This design was run with modified .lib files in place of the original ASAP7 PDK's. Gate delays, capacitances and power were changed (see the excerpt below), so these are not the results of the original ASAP7. The PDK's .lef, .gds and wire RC files are unchanged.

<file path="src/rtl/rat_reduce.sv">
// Rational normalizer: reduces num/den to lowest terms using a binary (Stein) GCD
// followed by a restoring division of |num| and den by the shared GCD.
module rat_reduce #(
    parameter int WIDTH = 32
) (
    input  logic             i_clk,
    input  logic             i_rst,
    input  logic             i_in_valid,
    output logic             o_in_ready,
    input  logic [WIDTH-1:0] i_in_num,
    input  logic [WIDTH-1:0] i_in_den,
    output logic             o_out_valid,
    input  logic             i_out_ready,
    output logic [WIDTH-1:0] o_out_num,
    output logic [WIDTH-1:0] o_out_den,
    output logic             o_out_err
);

    // state  | meaning
    // IDLE   | waiting for an input fraction
    // CHECK  | zero numerator / zero denominator short-cuts
    // GCD    | one Stein step per cycle
    // DIV    | WIDTH cycles of shared-divisor restoring division
    // DONE   | result held until the consumer takes it
    typedef enum logic [2:0] {S_IDLE, S_CHECK, S_GCD, S_DIV, S_DONE} state_t;

    localparam int KW = $clog2(WIDTH) + 1;
    localparam int SW = $clog2(2 * WIDTH) + 1;

    state_t           r_state;
    state_t           w_next;
    logic             r_sign;
    logic [WIDTH-1:0] r_a;
    logic [WIDTH-1:0] r_b;
    logic [KW-1:0]    r_k;
    logic [SW-1:0]    r_steps;
    logic [WIDTH-1:0] r_g;
    logic [WIDTH-1:0] r_qn;
    logic [WIDTH-1:0] r_qd;
    logic [WIDTH-1:0] r_rn;
    logic [WIDTH-1:0] r_rd;
    logic [KW-1:0]    r_cnt;
    logic [WIDTH-1:0] r_out_num;
    logic [WIDTH-1:0] r_out_den;
    logic             r_out_err;

    logic [WIDTH-1:0] w_abs;
    logic             w_a_eq_b;
    logic             w_timeout;
    logic             w_div_last;
    logic [WIDTH-1:0] w_rn_low;
    logic [WIDTH-1:0] w_rd_low;
    logic             w_rn_ge;
    logic             w_rd_ge;
    logic [WIDTH-1:0] w_rn_nx;
    logic [WIDTH-1:0] w_rd_nx;
    logic [WIDTH-1:0] w_qn_nx;
    logic [WIDTH-1:0] w_qd_nx;

    assign w_abs      = i_in_num[WIDTH-1] ? (~i_in_num + WIDTH'(1)) : i_in_num;
    assign w_a_eq_b   = (r_a == r_b);
    assign w_timeout  = (r_steps == SW'(2 * WIDTH));
    assign w_div_last = (r_cnt == KW'(WIDTH - 1));

    // Shifted remainder is WIDTH+1 bits; its top bit is carried separately so the
    // subtraction stays WIDTH wide (the true difference is always below g).
    assign w_rn_low = {r_rn[WIDTH-2:0], r_qn[WIDTH-1]};
    assign w_rd_low = {r_rd[WIDTH-2:0], r_qd[WIDTH-1]};
    assign w_rn_ge  = r_rn[WIDTH-1] | (w_rn_low >= r_g);
    assign w_rd_ge  = r_rd[WIDTH-1] | (w_rd_low >= r_g);
    assign w_rn_nx  = w_rn_ge ? (w_rn_low - r_g) : w_rn_low;
    assign w_rd_nx  = w_rd_ge ? (w_rd_low - r_g) : w_rd_low;
    assign w_qn_nx  = {r_qn[WIDTH-2:0], w_rn_ge};
    assign w_qd_nx  = {r_qd[WIDTH-2:0], w_rd_ge};

    always_ff @(posedge i_clk) begin
        if (i_rst) begin
            r_state <= S_IDLE;
        end else begin
            r_state <= w_next;
        end
    end

    always_comb begin
        w_next = r_state;
        case (r_state)
            S_IDLE:  if (i_in_valid) w_next = S_CHECK;
            S_CHECK: w_next = (r_b == '0 || r_a == '0) ? S_DONE : S_GCD;
            S_GCD:   if (w_a_eq_b || w_timeout) w_next = S_DIV;
            S_DIV:   if (w_div_last) w_next = S_DONE;
            S_DONE:  if (i_out_ready) w_next = S_IDLE;
            default: w_next = S_IDLE;
        endcase
    end

    always_ff @(posedge i_clk) begin
        if (i_rst) begin
            r_sign    <= 1'b0;
            r_a       <= '0;
            r_b       <= '0;
            r_k       <= '0;
            r_steps   <= '0;
            r_g       <= '0;
            r_qn      <= '0;
            r_qd      <= '0;
            r_rn      <= '0;
            r_rd      <= '0;
            r_cnt     <= '0;
            r_out_num <= '0;
            r_out_den <= '0;
            r_out_err <= 1'b0;
        end else begin
            case (r_state)
                S_IDLE: begin
                    if (i_in_valid) begin
                        r_sign  <= i_in_num[WIDTH-1];
                        r_a     <= w_abs;
                        r_b     <= i_in_den;
                        r_k     <= '0;
                        r_steps <= '0;
                        r_qn    <= w_abs;
                        r_qd    <= i_in_den;
                        r_rn    <= '0;
                        r_rd    <= '0;
                        r_cnt   <= '0;
                    end
                end
                S_CHECK: begin
                    if (r_b == '0) begin
                        r_out_num <= '0;
                        r_out_den <= '0;
                        r_out_err <= 1'b1;
                    end else if (r_a == '0) begin
                        r_out_num <= '0;
                        r_out_den <= WIDTH'(1);
                        r_out_err <= 1'b0;
                    end
                end
                S_GCD: begin
                    r_steps <= r_steps + SW'(1);
                    if (w_a_eq_b) begin
                        r_g <= r_a << r_k;
                    end else if (w_timeout) begin
                        // 2^k always divides both operands, so the result stays exact.
                        r_g <= WIDTH'(1) << r_k;
                    end else if (!r_a[0] && !r_b[0]) begin
                        r_a <= r_a >> 1;
                        r_b <= r_b >> 1;
                        r_k <= r_k + KW'(1);
                    end else if (!r_a[0]) begin
                        r_a <= r_a >> 1;
                    end else if (!r_b[0]) begin
                        r_b <= r_b >> 1;
                    end else if (r_a > r_b) begin
                        r_a <= r_a - r_b;
                    end else begin
                        r_b <= r_b - r_a;
                    end
                end
                S_DIV: begin
                    r_qn  <= w_qn_nx;
                    r_qd  <= w_qd_nx;
                    r_rn  <= w_rn_nx;
                    r_rd  <= w_rd_nx;
                    r_cnt <= r_cnt + KW'(1);
                    if (w_div_last) begin
                        assert (w_rn_nx == '0 && w_rd_nx == '0);
                        r_out_num <= r_sign ? (~w_qn_nx + WIDTH'(1)) : w_qn_nx;
                        r_out_den <= w_qd_nx;
                        r_out_err <= 1'b0;
                    end
                end
                default: ;
            endcase
        end
    end

    assign o_in_ready  = (r_state == S_IDLE);
    assign o_out_valid = (r_state == S_DONE);
    assign o_out_num   = r_out_num;
    assign o_out_den   = r_out_den;
    assign o_out_err   = r_out_err;

endmodule
</file>
<file path="config.mk">
export PLATFORM = asap7
export DESIGN_NAME = rat_reduce
export DESIGN_NICKNAME = d
export VERILOG_FILES = /design/src/rtl/rat_reduce.sv
export SDC_FILE = /design/constraint.sdc
export NUM_CORES = 1
export LEC_CHECK = 0
export BC_NLDM_LIB_FILES = /design/modified/asap7sc7p5t_AO_RVT_FF_nldm_211120.lib /design/modified/asap7sc7p5t_INVBUF_RVT_FF_nldm_220122.lib /design/modified/asap7sc7p5t_OA_RVT_FF_nldm_211120.lib /design/modified/asap7sc7p5t_SIMPLE_RVT_FF_nldm_211120.lib /design/modified/asap7sc7p5t_SEQ_RVT_FF_nldm_220123.lib
export BUFFER_PORTS_ARGS = -buffer_cell BUFx2_ASAP7_75t_R
export CAP_MARGIN = 20
export CORE_UTILIZATION = 65
export CORNER = BC
export DETAILED_ROUTE_END_ITERATION = 8
export PLACE_DENSITY_LB_ADDON = 0.05
export SYNTH_ARGS = -nofsm -noshare
export SYNTH_HDL_FRONTEND = slang
export SYNTH_SLANG_ARGS = --single-unit
</file>
<file path="constraint.sdc">
# times in ps, capacitances in fF
create_clock -name i_clk -period 760 [get_ports i_clk]
set_clock_uncertainty 5 [all_clocks]
set_input_delay 114 -clock i_clk [delete_from_list [all_inputs] [get_ports i_clk]]
set_output_delay 114 -clock i_clk [all_outputs]
set_load 2 [all_outputs]
</file>
<file path="asap7_excerpts/config.mk">
# From asap7/config.mk (excerpt)
# A value set with ?= is a default, which the design's own settings replace.
export DONT_USE_CELLS          = *x1p*_ASAP7* *xp*_ASAP7*
export DONT_USE_CELLS          += SDF* ICG*
export PLACE_DENSITY ?= 0.60
export MIN_ROUTING_LAYER       ?= M2
export MIN_CLK_ROUTING_LAYER   ?= M4
export MAX_ROUTING_LAYER       ?= M7
</file>
<file path="asap7_excerpts/tech.lef">
# From asap7/lef/asap7_tech_1x_201209.lef (excerpt)
LAYER M1
  TYPE ROUTING ;
  DIRECTION VERTICAL ;
  PITCH 0.036 ;
  WIDTH 0.018 ;
END M1
LAYER M2
  TYPE ROUTING ;
  DIRECTION HORIZONTAL ;
  WIDTH 0.018 ;
  PITCH 0.045 0.036 ;
END M2
LAYER M3
  TYPE ROUTING ;
  DIRECTION VERTICAL ;
  PITCH 0.036 ;
  WIDTH 0.018 ;
END M3
LAYER M4
  TYPE ROUTING ;
  DIRECTION HORIZONTAL ;
  PITCH 0.048 ;
  WIDTH 0.024 ;
END M4
LAYER M5
  TYPE ROUTING ;
  DIRECTION VERTICAL ;
  PITCH 0.048 ;
  WIDTH 0.024 ;
END M5
LAYER M6
  TYPE ROUTING ;
  DIRECTION HORIZONTAL ;
  PITCH 0.064 ;
  WIDTH 0.032 ;
END M6
LAYER M7
  TYPE ROUTING ;
  DIRECTION VERTICAL ;
  PITCH 0.064 ;
  WIDTH 0.032 ;
  TYPE ROUTING ;
  DIRECTION VERTICAL ;
END M7
# From asap7/lef/asap7sc7p5t_28_R_1x_220121a.lef (excerpt)
SITE asap7sc7p5t
  CLASS CORE ;
  SIZE 0.054 BY 0.270 ;
END asap7sc7p5t
</file>
<file path="asap7_excerpts/setRC.tcl">
# From asap7/setRC.tcl (excerpt)
# kohm/um and fF/um, for estimates until the routed wires are extracted.
set_layer_rc -layer M2 -resistance 4.62311E-02 -capacitance 1.84542E-01
set_layer_rc -layer M3 -resistance 3.63251E-02 -capacitance 1.53955E-01
set_layer_rc -layer M4 -resistance 2.03083E-02 -capacitance 1.89434E-01
set_layer_rc -layer M5 -resistance 1.93005E-02 -capacitance 1.71593E-01
set_layer_rc -layer M6 -resistance 1.18619E-02 -capacitance 1.76146E-01
set_layer_rc -layer M7 -resistance 1.25311E-02 -capacitance 1.47030E-01
set_wire_rc -signal -resistance 3.23151E-02 -capacitance 1.73323E-01
set_wire_rc -clock -resistance 5.13971E-02 -capacitance 1.44549E-01
</file>
<file path="asap7_excerpts/modified/cells.lib">
/* modified .lib (not the original values) */
/* Excerpt of the modified library that the flow read. It holds, for a selection of cell families,
   the type with the most total area after synthesis of run 1. It also covers part of the worst
   setup path after layout of run 1. Delay tables are given for some arcs of that path, cut to the
   rows and columns near its slews and loads. Further tables are examples, with their first few
   index points only. Units and nominal conditions, the same in each file, are given once. Other
   cells, attributes and tables are omitted. */
/* /design/modified/asap7sc7p5t_AO_RVT_FF_nldm_211120.lib (modified) */
library (asap7sc7p5t_AO_RVT_FF_nldm_211120) {
  delay_model : table_lookup;
  capacitive_load_unit (1,ff);
  leakage_power_unit : "1pW";
  time_unit : "1ps";
  voltage_unit : "1V";
  nom_voltage : 0.77;
  lu_table_template (delay_template_7x7_x1) {
    variable_1 : input_net_transition;
    variable_2 : total_output_net_capacitance;
  }
  cell (AO21x1_ASAP7_75t_R) {
    area : 0.08748;
    leakage_power () {
      value : 59.871;
    }
    pin (Y) {
      direction : output;
      function : "(A1 * A2) + (B)";
      timing () {
        related_pin : "A1";
        timing_sense : positive_unate;
        timing_type : combinational;
        cell_rise (delay_template_7x7_x1) {
          index_1 ("5, 10, 20");
          index_2 ("0.72, 1.44");
          values ( \
            "9.10607, 10.7859", \
            "9.75446, 11.4371", \
            "10.828, 12.5414" \
          );
        }
      }
    }
    pin (A1) {
      direction : input;
      capacitance : 0.719209;
      rise_capacitance : 0.719209;
      fall_capacitance : 0.709453;
    }
    pin (A2) {
      direction : input;
      capacitance : 0.735641;
      rise_capacitance : 0.735641;
      fall_capacitance : 0.735441;
    }
    pin (B) {
      direction : input;
      capacitance : 0.735977;
      rise_capacitance : 0.727109;
      fall_capacitance : 0.735977;
    }
  }
}
/* /design/modified/asap7sc7p5t_INVBUF_RVT_FF_nldm_220122.lib (modified) */
library (asap7sc7p5t_INVBUF_RVT_FF_nldm_211120) {
  lu_table_template (delay_template_7x7_x1) {
    variable_1 : input_net_transition;
    variable_2 : total_output_net_capacitance;
  }
  cell (BUFx2_ASAP7_75t_R) {
    area : 0.0729;
    leakage_power () {
      value : 68.7131;
    }
    pin (Y) {
      direction : output;
      function : "A";
    }
    pin (A) {
      direction : input;
      capacitance : 0.513567;
      rise_capacitance : 0.513567;
      fall_capacitance : 0.513268;
    }
  }
  cell (BUFx6f_ASAP7_75t_R) {
    area : 0.1458;
    pin (Y) {
      direction : output;
      function : "A";
      timing () {
        related_pin : "A";
        timing_sense : positive_unate;
        timing_type : combinational;
        cell_fall (delay_template_7x7_x1) {
          index_1 ("5, 10");
          index_2 ("46.08, 92.16, 184.32");
          values ( \
            "31.3461, 50.3038, 88.1253", \
            "33.1146, 52.0727, 89.8905" \
          );
        }
      }
    }
    pin (A) {
      direction : input;
      capacitance : 1.18651;
      rise_capacitance : 1.18651;
      fall_capacitance : 1.18336;
    }
  }
  cell (INVx1_ASAP7_75t_R) {
    area : 0.04374;
    leakage_power () {
      value : 46.315;
    }
    pin (Y) {
      direction : output;
      function : "!A";
      timing () {
        related_pin : "A";
        timing_sense : negative_unate;
        timing_type : combinational;
        cell_rise (delay_template_7x7_x1) {
          index_1 ("5, 10");
          index_2 ("0.72, 1.44");
          values ( \
            "4.7877, 6.60815", \
            "6.15016, 8.15834" \
          );
        }
      }
    }
    pin (A) {
      direction : input;
      capacitance : 0.861482;
      rise_capacitance : 0.861434;
      fall_capacitance : 0.861482;
    }
  }
}
/* /design/modified/asap7sc7p5t_OA_RVT_FF_nldm_211120.lib (modified) */
library (asap7sc7p5t_OA_RVT_FF_nldm_211120) {
  lu_table_template (delay_template_7x7_x1) {
    variable_1 : input_net_transition;
    variable_2 : total_output_net_capacitance;
  }
  cell (OA211x2_ASAP7_75t_R) {
    area : 0.11664;
    leakage_power () {
      value : 88.9947;
    }
    pin (Y) {
      direction : output;
      function : "(A1 * B * C) + (A2 * B * C)";
    }
    pin (A1) {
      direction : input;
      capacitance : 0.519519;
      rise_capacitance : 0.515173;
      fall_capacitance : 0.519519;
    }
    pin (A2) {
      direction : input;
      capacitance : 0.547602;
      rise_capacitance : 0.547264;
      fall_capacitance : 0.547602;
    }
    pin (B) {
      direction : input;
      capacitance : 0.419536;
      rise_capacitance : 0.419536;
      fall_capacitance : 0.413079;
    }
    pin (C) {
      direction : input;
      capacitance : 0.429371;
      rise_capacitance : 0.429371;
      fall_capacitance : 0.421576;
    }
  }
  cell (OA21x2_ASAP7_75t_R) {
    area : 0.10206;
    pin (Y) {
      direction : output;
      function : "(A1 * B) + (A2 * B)";
      timing () {
        related_pin : "A1";
        timing_sense : positive_unate;
        timing_type : combinational;
        cell_rise (delay_template_7x7_x1) {
          index_1 ("5, 10");
          index_2 ("1.44, 2.88");
          values ( \
            "19.7251, 22.9166", \
            "21.5682, 24.7605" \
          );
        }
      }
    }
    pin (A1) {
      direction : input;
      capacitance : 0.593623;
      rise_capacitance : 0.585715;
      fall_capacitance : 0.593623;
    }
    pin (A2) {
      direction : input;
      capacitance : 0.62255;
      rise_capacitance : 0.62255;
      fall_capacitance : 0.622484;
    }
    pin (B) {
      direction : input;
      capacitance : 0.610868;
      rise_capacitance : 0.610868;
      fall_capacitance : 0.604082;
    }
  }
  cell (OAI21x1_ASAP7_75t_R) {
    area : 0.11664;
    pin (Y) {
      direction : output;
      function : "(!A1 * !A2) + (!B)";
      timing () {
        related_pin : "A1";
        timing_sense : negative_unate;
        timing_type : combinational;
        cell_rise (delay_template_7x7_x1) {
          index_1 ("160, 320");
          index_2 ("23.04, 46.08");
          values ( \
            "142.464, 215.786", \
            "187.502, 279.123" \
          );
        }
      }
    }
    pin (A1) {
      direction : input;
      capacitance : 1.18964;
      rise_capacitance : 1.18964;
      fall_capacitance : 1.17592;
    }
    pin (A2) {
      direction : input;
      capacitance : 1.03576;
      rise_capacitance : 1.03451;
      fall_capacitance : 1.03576;
    }
    pin (B) {
      direction : input;
      capacitance : 1.32373;
      rise_capacitance : 1.32314;
      fall_capacitance : 1.32373;
    }
  }
}
/* /design/modified/asap7sc7p5t_SIMPLE_RVT_FF_nldm_211120.lib (modified) */
library (asap7sc7p5t_SIMPLE_RVT_FF_nldm_250407) {
  lu_table_template (delay_template_7x7) {
    variable_1 : input_net_transition;
    variable_2 : total_output_net_capacitance;
  }
  power_lut_template (power_template_7x7) {
    variable_1 : input_transition_time;
    variable_2 : total_output_net_capacitance;
  }
  cell (AND2x2_ASAP7_75t_R) {
    area : 0.08748;
    cell_leakage_power : 60.3171;
    leakage_power () {
      value : 60.3171;
    }
    pin (Y) {
      direction : output;
      function : "(A * B)";
      timing () {
        related_pin : "B";
        timing_sense : positive_unate;
        timing_type : combinational;
        cell_rise (delay_template_7x7) {
          index_1 ("160, 320");
          index_2 ("1.44, 2.88, 5.76");
          values ( \
            "22.5874, 24.5578, 27.7425", \
            "26.8363, 29.0821, 32.5256" \
          );
        }
      }
      internal_power () {
        related_pin : "B";
        rise_power (power_template_7x7) {
          index_1 ("5, 10, 20");
          index_2 ("1.44, 2.88");
          values ( \
            "0.45043, 0.465471", \
            "0.443619, 0.456766", \
            "0.435047, 0.44318" \
          );
        }
      }
    }
    pin (A) {
      direction : input;
      capacitance : 0.503319;
      rise_capacitance : 0.503319;
      fall_capacitance : 0.49327;
    }
    pin (B) {
      direction : input;
      capacitance : 0.51354;
      rise_capacitance : 0.512764;
      fall_capacitance : 0.51354;
    }
  }
  cell (MAJx2_ASAP7_75t_R) {
    area : 0.13122;
    cell_leakage_power : 185.336;
    leakage_power () {
      value : 185.336;
    }
    pin (Y) {
      direction : output;
      function : "(A * B) + (A * C) + (B * C)";
      timing () {
        related_pin : "A";
        timing_sense : positive_unate;
        timing_type : combinational;
        cell_rise (delay_template_7x7) {
          index_1 ("5, 10");
          index_2 ("1.44, 2.88");
          values ( \
            "14.2339, 16.4361", \
            "15.471, 17.6698" \
          );
        }
      }
    }
    pin (A) {
      direction : input;
      capacitance : 0.693093;
      rise_capacitance : 0.693093;
      fall_capacitance : 0.692772;
    }
    pin (B) {
      direction : input;
      capacitance : 1.31323;
      rise_capacitance : 1.30163;
      fall_capacitance : 1.31323;
    }
    pin (C) {
      direction : input;
      capacitance : 1.13091;
      rise_capacitance : 1.12824;
      fall_capacitance : 1.13091;
    }
  }
  cell (NAND2x1_ASAP7_75t_R) {
    area : 0.08748;
    cell_leakage_power : 75.2135;
    leakage_power () {
      value : 75.2135;
    }
    pin (Y) {
      direction : output;
      function : "(!A) + (!B)";
      timing () {
        related_pin : "A";
        timing_sense : negative_unate;
        timing_type : combinational;
        cell_fall (delay_template_7x7) {
          index_1 ("40, 80, 160");
          index_2 ("2.88, 5.76");
          values ( \
            "18.2691, 26.4408", \
            "22.049, 32.1257", \
            "25.5996, 39.0842" \
          );
        }
      }
    }
    pin (A) {
      direction : input;
      capacitance : 1.28399;
      rise_capacitance : 1.28399;
      fall_capacitance : 1.24392;
    }
    pin (B) {
      direction : input;
      capacitance : 1.28585;
      rise_capacitance : 1.28394;
      fall_capacitance : 1.28585;
    }
  }
  cell (NOR2x1_ASAP7_75t_R) {
    area : 0.08748;
    cell_leakage_power : 48.6253;
    leakage_power () {
      value : 48.6253;
    }
    pin (Y) {
      direction : output;
      function : "(!A * !B)";
      timing () {
        related_pin : "A";
        timing_sense : negative_unate;
        timing_type : combinational;
        cell_rise (delay_template_7x7) {
          index_1 ("5, 10");
          index_2 ("0.72, 1.44, 2.88");
          values ( \
            "5.07968, 6.49394, 9.26006", \
            "5.9921, 7.4515, 10.2315" \
          );
        }
      }
    }
    pin (A) {
      direction : input;
      capacitance : 1.25286;
      rise_capacitance : 1.21066;
      fall_capacitance : 1.25286;
    }
    pin (B) {
      direction : input;
      capacitance : 1.26982;
      rise_capacitance : 1.26982;
      fall_capacitance : 1.26756;
    }
  }
  cell (OR2x2_ASAP7_75t_R) {
    area : 0.08748;
    pin (Y) {
      direction : output;
      function : "(A) + (B)";
      timing () {
        related_pin : "B";
        timing_sense : positive_unate;
        timing_type : combinational;
        cell_fall (delay_template_7x7) {
          index_1 ("20, 40");
          index_2 ("1.44, 2.88");
          values ( \
            "18.463, 20.6327", \
            "22.5667, 24.8155" \
          );
        }
      }
    }
    pin (A) {
      direction : input;
      capacitance : 0.620049;
      rise_capacitance : 0.606432;
      fall_capacitance : 0.620049;
    }
    pin (B) {
      direction : input;
      capacitance : 0.617805;
      rise_capacitance : 0.617805;
      fall_capacitance : 0.617189;
    }
  }
  cell (OR3x1_ASAP7_75t_R) {
    area : 0.08748;
    cell_leakage_power : 56.7892;
    leakage_power () {
      value : 56.7892;
    }
    pin (Y) {
      direction : output;
      function : "(A) + (B) + (C)";
    }
    pin (A) {
      direction : input;
      capacitance : 0.705991;
      rise_capacitance : 0.705991;
      fall_capacitance : 0.704664;
    }
    pin (B) {
      direction : input;
      capacitance : 0.662242;
      rise_capacitance : 0.649577;
      fall_capacitance : 0.662242;
    }
    pin (C) {
      direction : input;
      capacitance : 0.697969;
      rise_capacitance : 0.683816;
      fall_capacitance : 0.697969;
    }
  }
  cell (XNOR2x2_ASAP7_75t_R) {
    area : 0.16038;
    cell_leakage_power : 140.472;
    leakage_power () {
      value : 140.472;
    }
    pin (Y) {
      direction : output;
      function : "(A * B) + (!A * !B)";
      timing () {
        related_pin : "A";
        timing_sense : non_unate;
        timing_type : combinational;
        cell_rise (delay_template_7x7) {
          index_1 ("5, 10, 20");
          index_2 ("1.44, 2.88");
          values ( \
            "15.9662, 17.7121", \
            "16.8558, 18.6059", \
            "18.4129, 20.1608" \
          );
        }
      }
      internal_power () {
        related_pin : "B";
        rise_power (power_template_7x7) {
          index_1 ("5, 10, 20");
          index_2 ("1.44, 2.88, 5.76");
          values ( \
            "0.948132, 0.963095, 0.975794", \
            "0.939075, 0.953142, 0.966618", \
            "0.933584, 0.947933, 0.961534" \
          );
        }
      }
    }
    pin (A) {
      direction : input;
      capacitance : 0.919904;
      rise_capacitance : 0.914455;
      fall_capacitance : 0.919904;
    }
    pin (B) {
      direction : input;
      capacitance : 0.862189;
      rise_capacitance : 0.862189;
      fall_capacitance : 0.780484;
    }
  }
}
/* /design/modified/asap7sc7p5t_SEQ_RVT_FF_nldm_220123.lib (modified) */
library (asap7sc7p5t_SEQ_RVT_FF_nldm_220123) {
  lu_table_template (delay_template_7x7) {
    variable_1 : input_net_transition;
    variable_2 : total_output_net_capacitance;
  }
  power_lut_template (passive_power_template_7x1) {
    variable_1 : input_transition_time;
  }
  cell (DFFHQNx1_ASAP7_75t_R) {
    area : 0.2916;
    leakage_power () {
      value : 99.4607;
    }
    pin (QN) {
      direction : output;
      function : "IQN";
      timing () {
        related_pin : "CLK";
        timing_sense : non_unate;
        timing_type : rising_edge;
        cell_rise (delay_template_7x7) {
          index_1 ("5, 10, 20");
          index_2 ("5.76, 11.52");
          values ( \
            "52.6825, 68.96", \
            "54.2735, 70.5643", \
            "56.9046, 73.1807" \
          );
        }
      }
    }
    pin (CLK) {
      direction : input;
      capacitance : 0.51679;
      rise_capacitance : 0.512275;
      fall_capacitance : 0.51679;
      internal_power () {
        when : "(!D * !QN)";
        fall_power (passive_power_template_7x1) {
          index_1 ("5, 10, 20");
          values ( \
            "0.532855, 0.528554, 0.524725" \
          );
        }
      }
    }
    pin (D) {
      direction : input;
      capacitance : 0.615136;
      rise_capacitance : 0.615136;
      fall_capacitance : 0.613063;
    }
    ff (IQN,IQNN) {
      clocked_on : "CLK";
      next_state : "!D";
    }
  }
}
</file>
The following results are with the modified .lib, not the original.
=== After elaboration in Yosys (flattened, before gate mapping) ===
Index checks and enable logic that the tools add are counted.

* Mux-type cells: 53
* Equal/unequal tests: 19
* Reductions and logical operators: 23
* Add/subtract/negate cells: 9
* Magnitude comparators: 3
* Bitwise operators: 4
* Shifts and indexed selects: 2

{| class="wikitable"
|+ Operators with widths
! cell !! number
|-
| two-way mux 32 bit || 27
|-
| case mux 32 bit (2 select lines) || 8
|-
| subtractor 32 bit || 4
|-
| adder 32 x 1 -> 32 bit, second input constant || 2
|-
| >= comparator 32 bit || 2
|-
| logical NOT 32 bit || 2
|-
| inverter 32 bit || 2
|-
| == test 32 bit || 1
|-
| > comparator 32 bit || 1
|-
| left shift 1 x 6 -> 32 bit, first input constant || 1
|-
| left shift 32 x 6 -> 32 bit || 1
|-
| two-way mux 6 bit || 4
|-
| case mux 6 bit (2 select lines) || 2
|-
| two-way mux 3 bit || 5
|-
| case mux 3 bit (5 select lines) || 1
|-
| case mux 7 bit (2 select lines) || 1
|-
| adder 6 x 1 -> 6 bit, second input constant || 2
|-
| != test 2 bit, second input constant || 6
|-
| != test 4 bit, second input constant || 3
|-
| AND reduction 6 bit || 2
|-
| AND reduction 5 bit || 2
|-
| AND reduction 2 bit || 4
|-
| AND reduction 4 bit || 2
|-
| nonzero test 2 bit || 4
|-
| other kinds (17) || 24
|}

* Word-level logic and storage cells: 130
* Output and inout bits: 67
* Input port bits: 68
* Register bits after elaboration: 312

=== Longest topological paths before layout ===
Gate-level depths: netlist of run 1.

* Depth in word-level cells: 8
* Gate-level depth with buffers: 15
* Gate-level depth less buffers: 13

=== Least setup slack after synthesis of run 1 ===
No wires, ideal clock.

* Path kind: input -> register
* Start point: input i_in_num[4]
* End point: register r_a[24]
* Data arrival time: 388.4 ps
* Cell stages on the path: 11
* Library setup time: 11.5 ps
* Path slack: 355.1 ps
* Path buffers: 0
* Cells stage by stage: OR5x1 -> OR5x1 -> OR5x1 -> OR2x2 -> OR3x1 -> OR5x1 -> OA21x2 -> XOR2x2 -> AO21x1 -> AO21x1 -> OA211x2

* Word-level cells in the longest chain between the ends: 5

{| class="wikitable"
|+ Ends and longest elaborated chain
! element !! RTL line !! RTL
|-
| start, declared || 10 || <nowiki>input logic [WIDTH-1:0] i_in_num,</nowiki>
|-
| inverter 32 bit || 60 || <nowiki>assign w_abs = i_in_num[WIDTH-1] ? (~i_in_num + WIDTH'(1)) : i_in_num;</nowiki>
|-
| adder 32 x 1 -> 32 bit || 60 ||
|-
| two-way mux 32 bit || 60 ||
|-
| two-way mux 32 bit || 115 || <nowiki>if (i_in_valid) begin</nowiki>
|-
| case mux 32 bit (2 select lines) || 113 || <nowiki>case (r_state)</nowiki>
|-
| end signal, assigned || 117 || <nowiki>r_a <= w_abs;</nowiki>
|-
| end signal, assigned || 147 || <nowiki>r_a <= r_a >> 1;</nowiki>
|-
| end signal, assigned || 151 || <nowiki>r_a <= r_a >> 1;</nowiki>
|-
| end, declared || 33 || <nowiki>logic [WIDTH-1:0] r_a;</nowiki>
|}

Every way passes these cells. The select of a mux whose other input is x is not followed.
A chain may end at the register's enable or synchronous reset.

=== Final worst setup path of run 1 ===
* Start point: register r_state[2]
* End point: register r_b[30]

* Word-level cells in the longest chain between the ends: 3
* Elaborated cells on any way between the ends: 10
* Those cells by class: eq/ne: 6; mux: 1; reduce/logical: 3

{| class="wikitable"
|+ Ends and longest elaborated chain
! element !! RTL line !! RTL
|-
| start, declared || 30 || <nowiki>state_t r_state;</nowiki>
|-
| start signal, assigned || 80 || <nowiki>r_state <= w_next;</nowiki>
|-
| == test 3 x 2 -> 1 bit or logical NOT 3 bit (tied branches) || 113 ||
|-
| != test 4 bit (no line), or another cell as far along || - ||
|-
| AND reduction 6 bit (no line) || - ||
|-
| end signal, assigned || 118 || <nowiki>r_b <= i_in_den;</nowiki>
|-
| end signal, assigned || 148 || <nowiki>r_b <= r_b >> 1;</nowiki>
|-
| end signal, assigned || 153 || <nowiki>r_b <= r_b >> 1;</nowiki>
|-
| end, declared || 34 || <nowiki>logic [WIDTH-1:0] r_b;</nowiki>
|}

Several ways; a longest one is shown, not always the timed one.

=== Cells and area after synthesis of run 1, for the excerpt's cell types ===
{| class="wikitable"
|+ Instances and area
! cell type !! number !! area of all instances (um2)
|-
| DFFHQNx1 || 312 || 90.979
|-
| XNOR2x2 || 253 || 40.576
|-
| AND2x2 || 302 || 26.419
|-
| OA211x2 || 212 || 24.728
|-
| OA21x2 || 200 || 20.412
|-
| AO21x1 || 211 || 18.458
|-
| BUFx2 || 241 || 17.569
|-
| NAND2x1 || 168 || 14.697
|-
| INVx1 || 307 || 13.428
|-
| NOR2x1 || 129 || 11.285
|-
| MAJx2 || 51 || 6.692
|-
| OAI21x1 || 57 || 6.648
|-
| OR3x1 || 76 || 6.648
|-
| OR2x2 || 50 || 4.374
|-
| BUFx6f || 5 || 0.729
|-
| other types (33) || 691 || 89.594
|-
| all cells || 3265 || 393.237
|}

=== Cell delays on the worst setup path of the routed design of run 1 ===
With extracted wires. A load is pins plus wire; the timer also models wire resistance, so a delay can differ from the table's value at that load.

* Path kind: register -> register
* Clock arrival at the launching flip-flop: 70.2 ps

{| class="wikitable"
|+ Arc by arc
! cell type !! timing arc !! transitions !! wire delay to the input (ps) !! slew at the input (ps) !! fanout !! load (fF) !! arc delay (ps) !! output arrival (ps)
|-
| DFFHQNx1 || CLK -> QN || rise -> rise || 0.0 || 14.2 || 7 || 6.50 || 57.2 || 127.3
|-
| NAND2x1 || A -> Y || rise -> fall || 0.1 || 48.5 || 4 || 4.49 || 23.6 || 151.1
|-
| OR2x2 || B -> Y || fall -> fall || 0.4 || 37.2 || 1 || 1.21 || 21.6 || 173.1
|-
| BUFx6f || A -> Y || fall -> fall || 0.0 || 7.5 || 121 || 112.24 || 18.4 || 191.5
|-
| OAI21x1 || A1 -> Y || fall -> rise || 89.2 || 291.2 || 31 || 26.22 || 183.6 || 464.3
|-
| AND2x2 || B -> Y || rise -> rise || 22.6 || 285.9 || 1 || 0.63 || 24.7 || 511.6
|-
| OA21x2 || A1 -> Y || rise -> rise || 0.0 || 8.7 || 1 || 0.80 || 19.7 || 531.2
|}

* Data arrival time: 531.3 ps
* Data required time: 815.8 ps
* Path slack: 284.5 ps

The following results are with the modified .lib, not the original.
==> out/metrics.yaml, run 1 <==
outcome: "finished with violations"
violations: "slew limit"
cts_buffer_depth: 3
min_period_over_period: 0.6257
num_io_pins: 135
place_area_um2: 390.8
seq_area_frac_synth: 0.2314
critPathLaunchType: "flip-flop"
grt_pass1_vias: 26889
synth-async-reset-ratio: 0
clk_pin_slew_ps: 14
rsz0062_at_grt: "false"
dpl.cell_count: 3331
post-route-drc-count: 0
endpoint_kind: "flip-flop"
postCtsSetupBuffers: 0
dieArea_um2: 707.3
total_power_mw: 2.710
setup_viol: 0
vias_per_cell: 9.118
grt_start_max_net_pins: 122
clkLatencyLatePin_ps: 74
powerDensity_nw_per_um2: 6803
die_y_um: 26.60
final_util: 0.6673
die_w_um: 26.60
worstPathArrival_ps: 531
diodes: 0
cts_inserted_buffers: 20
groute.usage.overall: 0.1612
synth.top_cells.by_area: "DFFHQNx1 (23%), XNOR2x2 (10%), AND2x2 (6.7%), OA211x2 (6.3%), OA21x2 (5.2%)"
synth_top_area_cell: "DFFHQNx1"
p_switching_mw: 1.273
worst-slew-pin-transition_ps: 346.2
drive_gt1_frac: 0.4365
hold_viol: 0
critPathKind: "reg2reg"
synth_comb_area_leader: "compound AO/OA/AOI/OAI gates"
fmax_ghz: 2.103
wl_m4_um: 1207
synth-seq-cells: 312
coreArea_um2: 597.1
cts_tree: "done"
port_buffers: 134
yosysUniqueCellTypes: 48
synth_fa_ha_area_frac: 0.01858
synth_common_cells: "DFFHQNx1 (312), INVx1 (307), AND2x2 (302)"
worst_path_max_delay_cell: "OAI21x1"
synth-simple-area-share: 0.2101
drtIter0Drc: 910
totalWireLength_um: 9880
grt_pass1_wl_um: 14700
switching_share: 0.4695
wire_per_inst_um: 2.934
area.growth.synth_to_final_pct: 1.320
wl_m2_um: 3266
synth_top_area_frac: 0.2314
syn_nets: 3336
synthXorXnorAreaFrac: 0.1277
finalNonFillerCells: 3367
final_max_slew_viol_count: 40
syn_avg_cell_area_um2: 0.1204
seq_power_share: 0.248
dr.pass1.iters: 6
final_area_um2: 398.4
root_buffer: "BUFx8"
cpPeakStageDelay_ps: 184
synth-compound-area-share: 0.3253
combPwrFrac: 0.602
finalSetupTns_ps: 0
hold_class: "reg2reg"
dr_total_vias: 30699
synthesis.area_um2: 393.2
cts_hold_buffers: 0
cts_sinks: 312
initial_core_util: 0.6586
cp_data_required_time_ps: 816
cts_htree_levels: 1
internal_power_mw: 1.438
peakVddDrop_v: 0.003706
gr-total-overflow: 0
clock_power_share: 0.150
max_cap_violations: 0
cp_top_family: "compound AO/OA/AOI/OAI gates"
leakagePower_nw: 233.7
layout.nets: 3244
yosys_warnings: 1
gp_congestion: 0.6681
cp_max_fo: 121
yosysMostFrequentCell: "DFFHQNx1"
hpwl_um: 7612
cts_resized: 0
max_slew_margin: -0.08195
synthCells: 3265
cp_num_buf_inv: 1
ant_nets: 0
rows: 90
synth-main-ff-cell: "DFFHQNx1"
path_cells: "NAND2x1 -> OR2x2 -> BUFx6f -> OAI21x1 -> AND2x2 -> OA21x2"
fillers: 3277
min_period_ps: 475.5
wl_m3_um: 5027
[state kept, by name (all words and copies together) (netlist names), 7 cells and up]
signal / count
r_b: 32
o_out_num: 32
r_qn: 32
r_qd: 32
r_rn: 32
r_g: 32
r_a: 32
r_rd: 32
r_steps: 7
o_out_den: 32
[worst paths after layout]
check | from | endpoint | cells after the start | slack [ps]
worst min-delay path | r_rd[31] | r_rd[31] | 1 | 33
worst max register to register | r_state[2] | r_b[30] | 6 | 284
worst max-delay path | r_state[2] | r_b[30] | 6 | 284
worst min register to register | r_rd[31] | r_rd[31] | 1 | 33
[power groups by stage]
stage / Combinational (mW) / Clock, mW / Sequential, mW
after floorplan: 1.50 / 0 / 0.598
after global placement: 1.59 / 0 / 0.681
after detailed placement: 1.60 / 0 / 0.683
after CTS: 1.60 / 0.407 / 0.668
after global routing: 1.68 / 0.425 / 0.675
final: 1.63 / 0.408 / 0.671
[cell usage in the layout (no fill, tap or decap), types with 57 or more instances in the layout]
cell type,instances
DFFHQNx1,311
INVx1,306
AND2x2,302
XNOR2x2,253
OA211x2,212
AO21x1,211
OA21x2,200
NAND2x1,166
BUFx2,134
NOR2x1,129
AO32x1,96
AND3x1,87
OAI22x1,83
AO221x1,77
OR3x1,75
AND4x1,59
XOR2x2,59
OAI21x1,57
[routing by layer]
layer	up-vias	part of all wire	track usage
M5	6	0.037	0.03441
M3	2453	0.51	0.3513
M6	2	0.00020	0
M4	272	0.12	0.04051
M1	11305	-	-
M2	16661	0.33	0.3510
M7	-	0.0010	0.001503
[metrics by stage]
stage | hold slack, ps | setup WS, ps
6_report | 33.18 | 284.5
5_1_grt | 33.71 | 307.8
4_1_cts | 33.09 | 333.2
3_5_place_dp | 32.85 | 313.9
3_3_place_gp | 32.57 | 283.2
2_1_floorplan | 31.79 | 355.1
[layout make-up]
| type | count | area, um^2 | area share |
|---|---|---|---|
| Inverter | 311 | 13.71 | 0.03440 |
| Timing Repair Buffer | 156 | 12.63 | 0.03169 |
| Clock buffer | 24 | 6.634 | 0.01665 |
| Sequential cell | 312 | 90.99 | 0.2284 |
| Multi-Input combinational cell | 2372 | 268.2 | 0.6731 |
| Clock inverter | 12 | 1.021 | 0.002562 |
| Tap cell | 180 | 5.249 | 0.01317 |
[cell families after synthesis]
group / count (synthesis)
adder cells (fa/ha/maj): 54
AND/OR/NAND/NOR: 916
XOR/XNOR: 313
flip-flops: 312
AO/OA/AOI/OAI: 1089
buffers and inverters: 581
Power figures use the tool's default switching activity.
==> inputs of run 2 (changes only) <==
- CORE_UTILIZATION: 65 -> 57
- clock period: 760 -> 390 ps (I/O delays scaled with it)
The following results are with the modified .lib, not the original.
==> run 2 against run 1 <==
  * Sequential share of layout area down 0.71 points
  * The flow now finishes without violations
  * Global-route usage fell by 0.30 points
  * Critical path type unchanged
  * Design area grew 3.2%
  * Register-to-register slack worse by 270 ps
==> out/metrics.yaml, run 2 (synthesis gave the netlist of run 1 again) <==
outcome: "completed"  # was finished with violations
wire_per_inst_um: 3.093  # was 2.934 um
final_area_um2: 411.1  # was 398.4 um^2
timing.final.ws_setup_ps: 16.46  # was 284.5 ps
drive_gt1_frac: 0.4549  # was 0.4365
critPathKind: "reg2reg"  # unchanged
hpwl_um: 8521  # was 7612 um
layout_common_cells: "DFFHQNx1 (311), INVx1 (306), AND2x2 (302), XNOR2x2 (253), OA211x2 (212)"  # unchanged
hold_class: "in2reg"  # was reg2reg
max_slew_margin: 0.2416  # was -0.08195
endpoint_kind: "flip-flop"  # unchanged
seq_power_share: 0.224  # was 0.248
dr.pass1.iters: 5  # was 6
fmax_ghz: 2.677  # was 2.103 GHz
powerDensity_nw_per_um2: 13350  # was 6803 nW/um^2
area.growth.synth_to_final_pct: 4.553  # was 1.320%
cts_buffer_depth: 3  # unchanged
hold_viol: 0  # unchanged
total_power_mw: 5.488  # was 2.710 mW
final_util: 0.6056  # was 0.6673
final_max_slew_viol_count: 0  # was 40
diodes: 0  # unchanged
rsz0062_at_grt: "false"  # unchanged
grt_pass1_wl_um: 15940  # was 14700 um
switching_share: 0.4707  # was 0.4695
cp_max_fo: 11  # was 121
gr-total-overflow: 0  # unchanged
initial_core_util: 0.5793  # was 0.6586
port_buffers: 134  # unchanged
clk_pin_slew_ps: 16  # was 14 ps
critPathLaunchType: "flip-flop"  # unchanged
dr_total_vias: 31443  # was 30.70k
die_y_um: 28.27  # was 26.60 um
coreArea_um2: 678.8  # was 597.1 um^2
die_w_um: 28.27  # was 26.60 um
cts_sinks: 312  # unchanged
combPwrFrac: 0.617  # was 0.602
min_period_over_period: 0.9578  # was 0.6257
cts_inserted_buffers: 21  # was 20
pre_cts_ws_ps: 8.714  # was 313.9 ps
layout.nets: 3352  # was 3244
rows: 96  # was 90
cts_htree_levels: 1  # unchanged
ant_nets: 0  # unchanged
totalWireLength_um: 10940  # was 9880 um
cp_data_required_time_ps: 446  # was 816 ps
max_cap_violations: 0  # unchanged
cts_tree: "done"  # unchanged
grt_pass1_vias: 27669  # was 26.89k
postCtsSetupBuffers: 0  # unchanged
min_period_ps: 373.5  # was 475.5 ps
vias_per_cell: 8.892  # was 9.118
dpl.cell_count: 3499  # was 3331
clock_power_share: 0.159  # was 0.150
cts_hold_buffers: 0  # unchanged
root_buffer: "BUFx8"  # unchanged
dieArea_um2: 798.9  # was 707.3 um^2
leakagePower_nw: 244.3  # was 233.7 nW
internal_power_mw: 2.904  # was 1.438 mW
grt_start_max_net_pins: 79  # was 122
worstPathArrival_ps: 430  # was 531 ps
drtIter0Drc: 909  # was 910
worst-slew-pin-transition_ps: 242.7  # was 346.2 ps
cts_resized: 0  # unchanged
gp_congestion: 0.6581  # was 0.6681
finalSetupTns_ps: 0  # unchanged
layout_commonest_cell: "DFFHQNx1"  # unchanged
post-route-drc-count: 0  # unchanged
groute.usage.overall: 0.1582  # was 0.1612
place_area_um2: 402.1  # was 390.8 um^2
p_switching_mw: 2.583  # was 1.273 mW
setup_viol: 0  # unchanged
clkLatencyLatePin_ps: 78  # was 74 ps
hold-worst-slack_ps: 8.133  # was 33.18 ps
finalNonFillerCells: 3536  # was 3367
peakVddDrop_v: 0.005580  # was 0.003706 V
num_io_pins: 135  # unchanged
run 2: cell count changes in the layout (fill, tap and decap cells not counted):
cell        delta
CKINVDCx10     +1
INVx5          -1
BUFx3         +97
BUFx16f        +3
INVx2          +2
BUFx4f         -1
BUFx6f        +13
INVx4          -4
BUFx4          -1
BUFx10         -1
run 2: area by class of cell:
class / count / area (um^2)
clock inverters: 10 / 1.035
fillers: 3683 / 267.7
multi-input cells: 2372 / 268.2
inverters: 311 / 13.71
well taps: 241 / 7.028
repair buffers: 263 / 22.16
flip-flops and latches: 312 / 90.99
clock buffers: 27 / 8.019
run 2: final timing paths:
kind                                   start  endpoint  slack (ps)  cells after the start
worst max-delay path                  r_a[1]   r_a[12]          16                     10
worst min-delay path            i_in_num[27]   r_a[27]           8                      4
worst max register to register        r_a[1]   r_a[12]          16                     10
worst min register to register      r_rd[31]  r_rd[31]          33                      1
run 2: power groups by stage:
stage	sequential (mW)	combinational [mW]	clock [mW]
CTS	1.23	3.34	0.874
detailed placement	1.25	3.32	0
floorplan	1.16	2.92	0
global route	1.23	3.48	0.906
finish	1.23	3.39	0.874
global placement	1.25	3.31	0
run 2: metal layers:
metal  wire (um)  part of all wire  track usage  vias up
M1             -                 -            -    11521
M2          3685              0.34       0.3413    17421
M3          5644              0.52       0.3515     2213
M4          1173              0.11      0.03695      284
M5           433             0.040      0.03278        4
M6             1          0.000091            0        0
M7             0                 0            0        -
run 2: critical path, stage by stage, from the launching register on:
cell	delay, ps
DFFHQNx1	63
NAND2x2	31
NAND3x1	25
NAND2x2	27
AOI221x1	18
OA221x2	37
OR3x1	46
AOI21x1	30
NAND2x1	28
BUFx3	30
OAI21x1	13
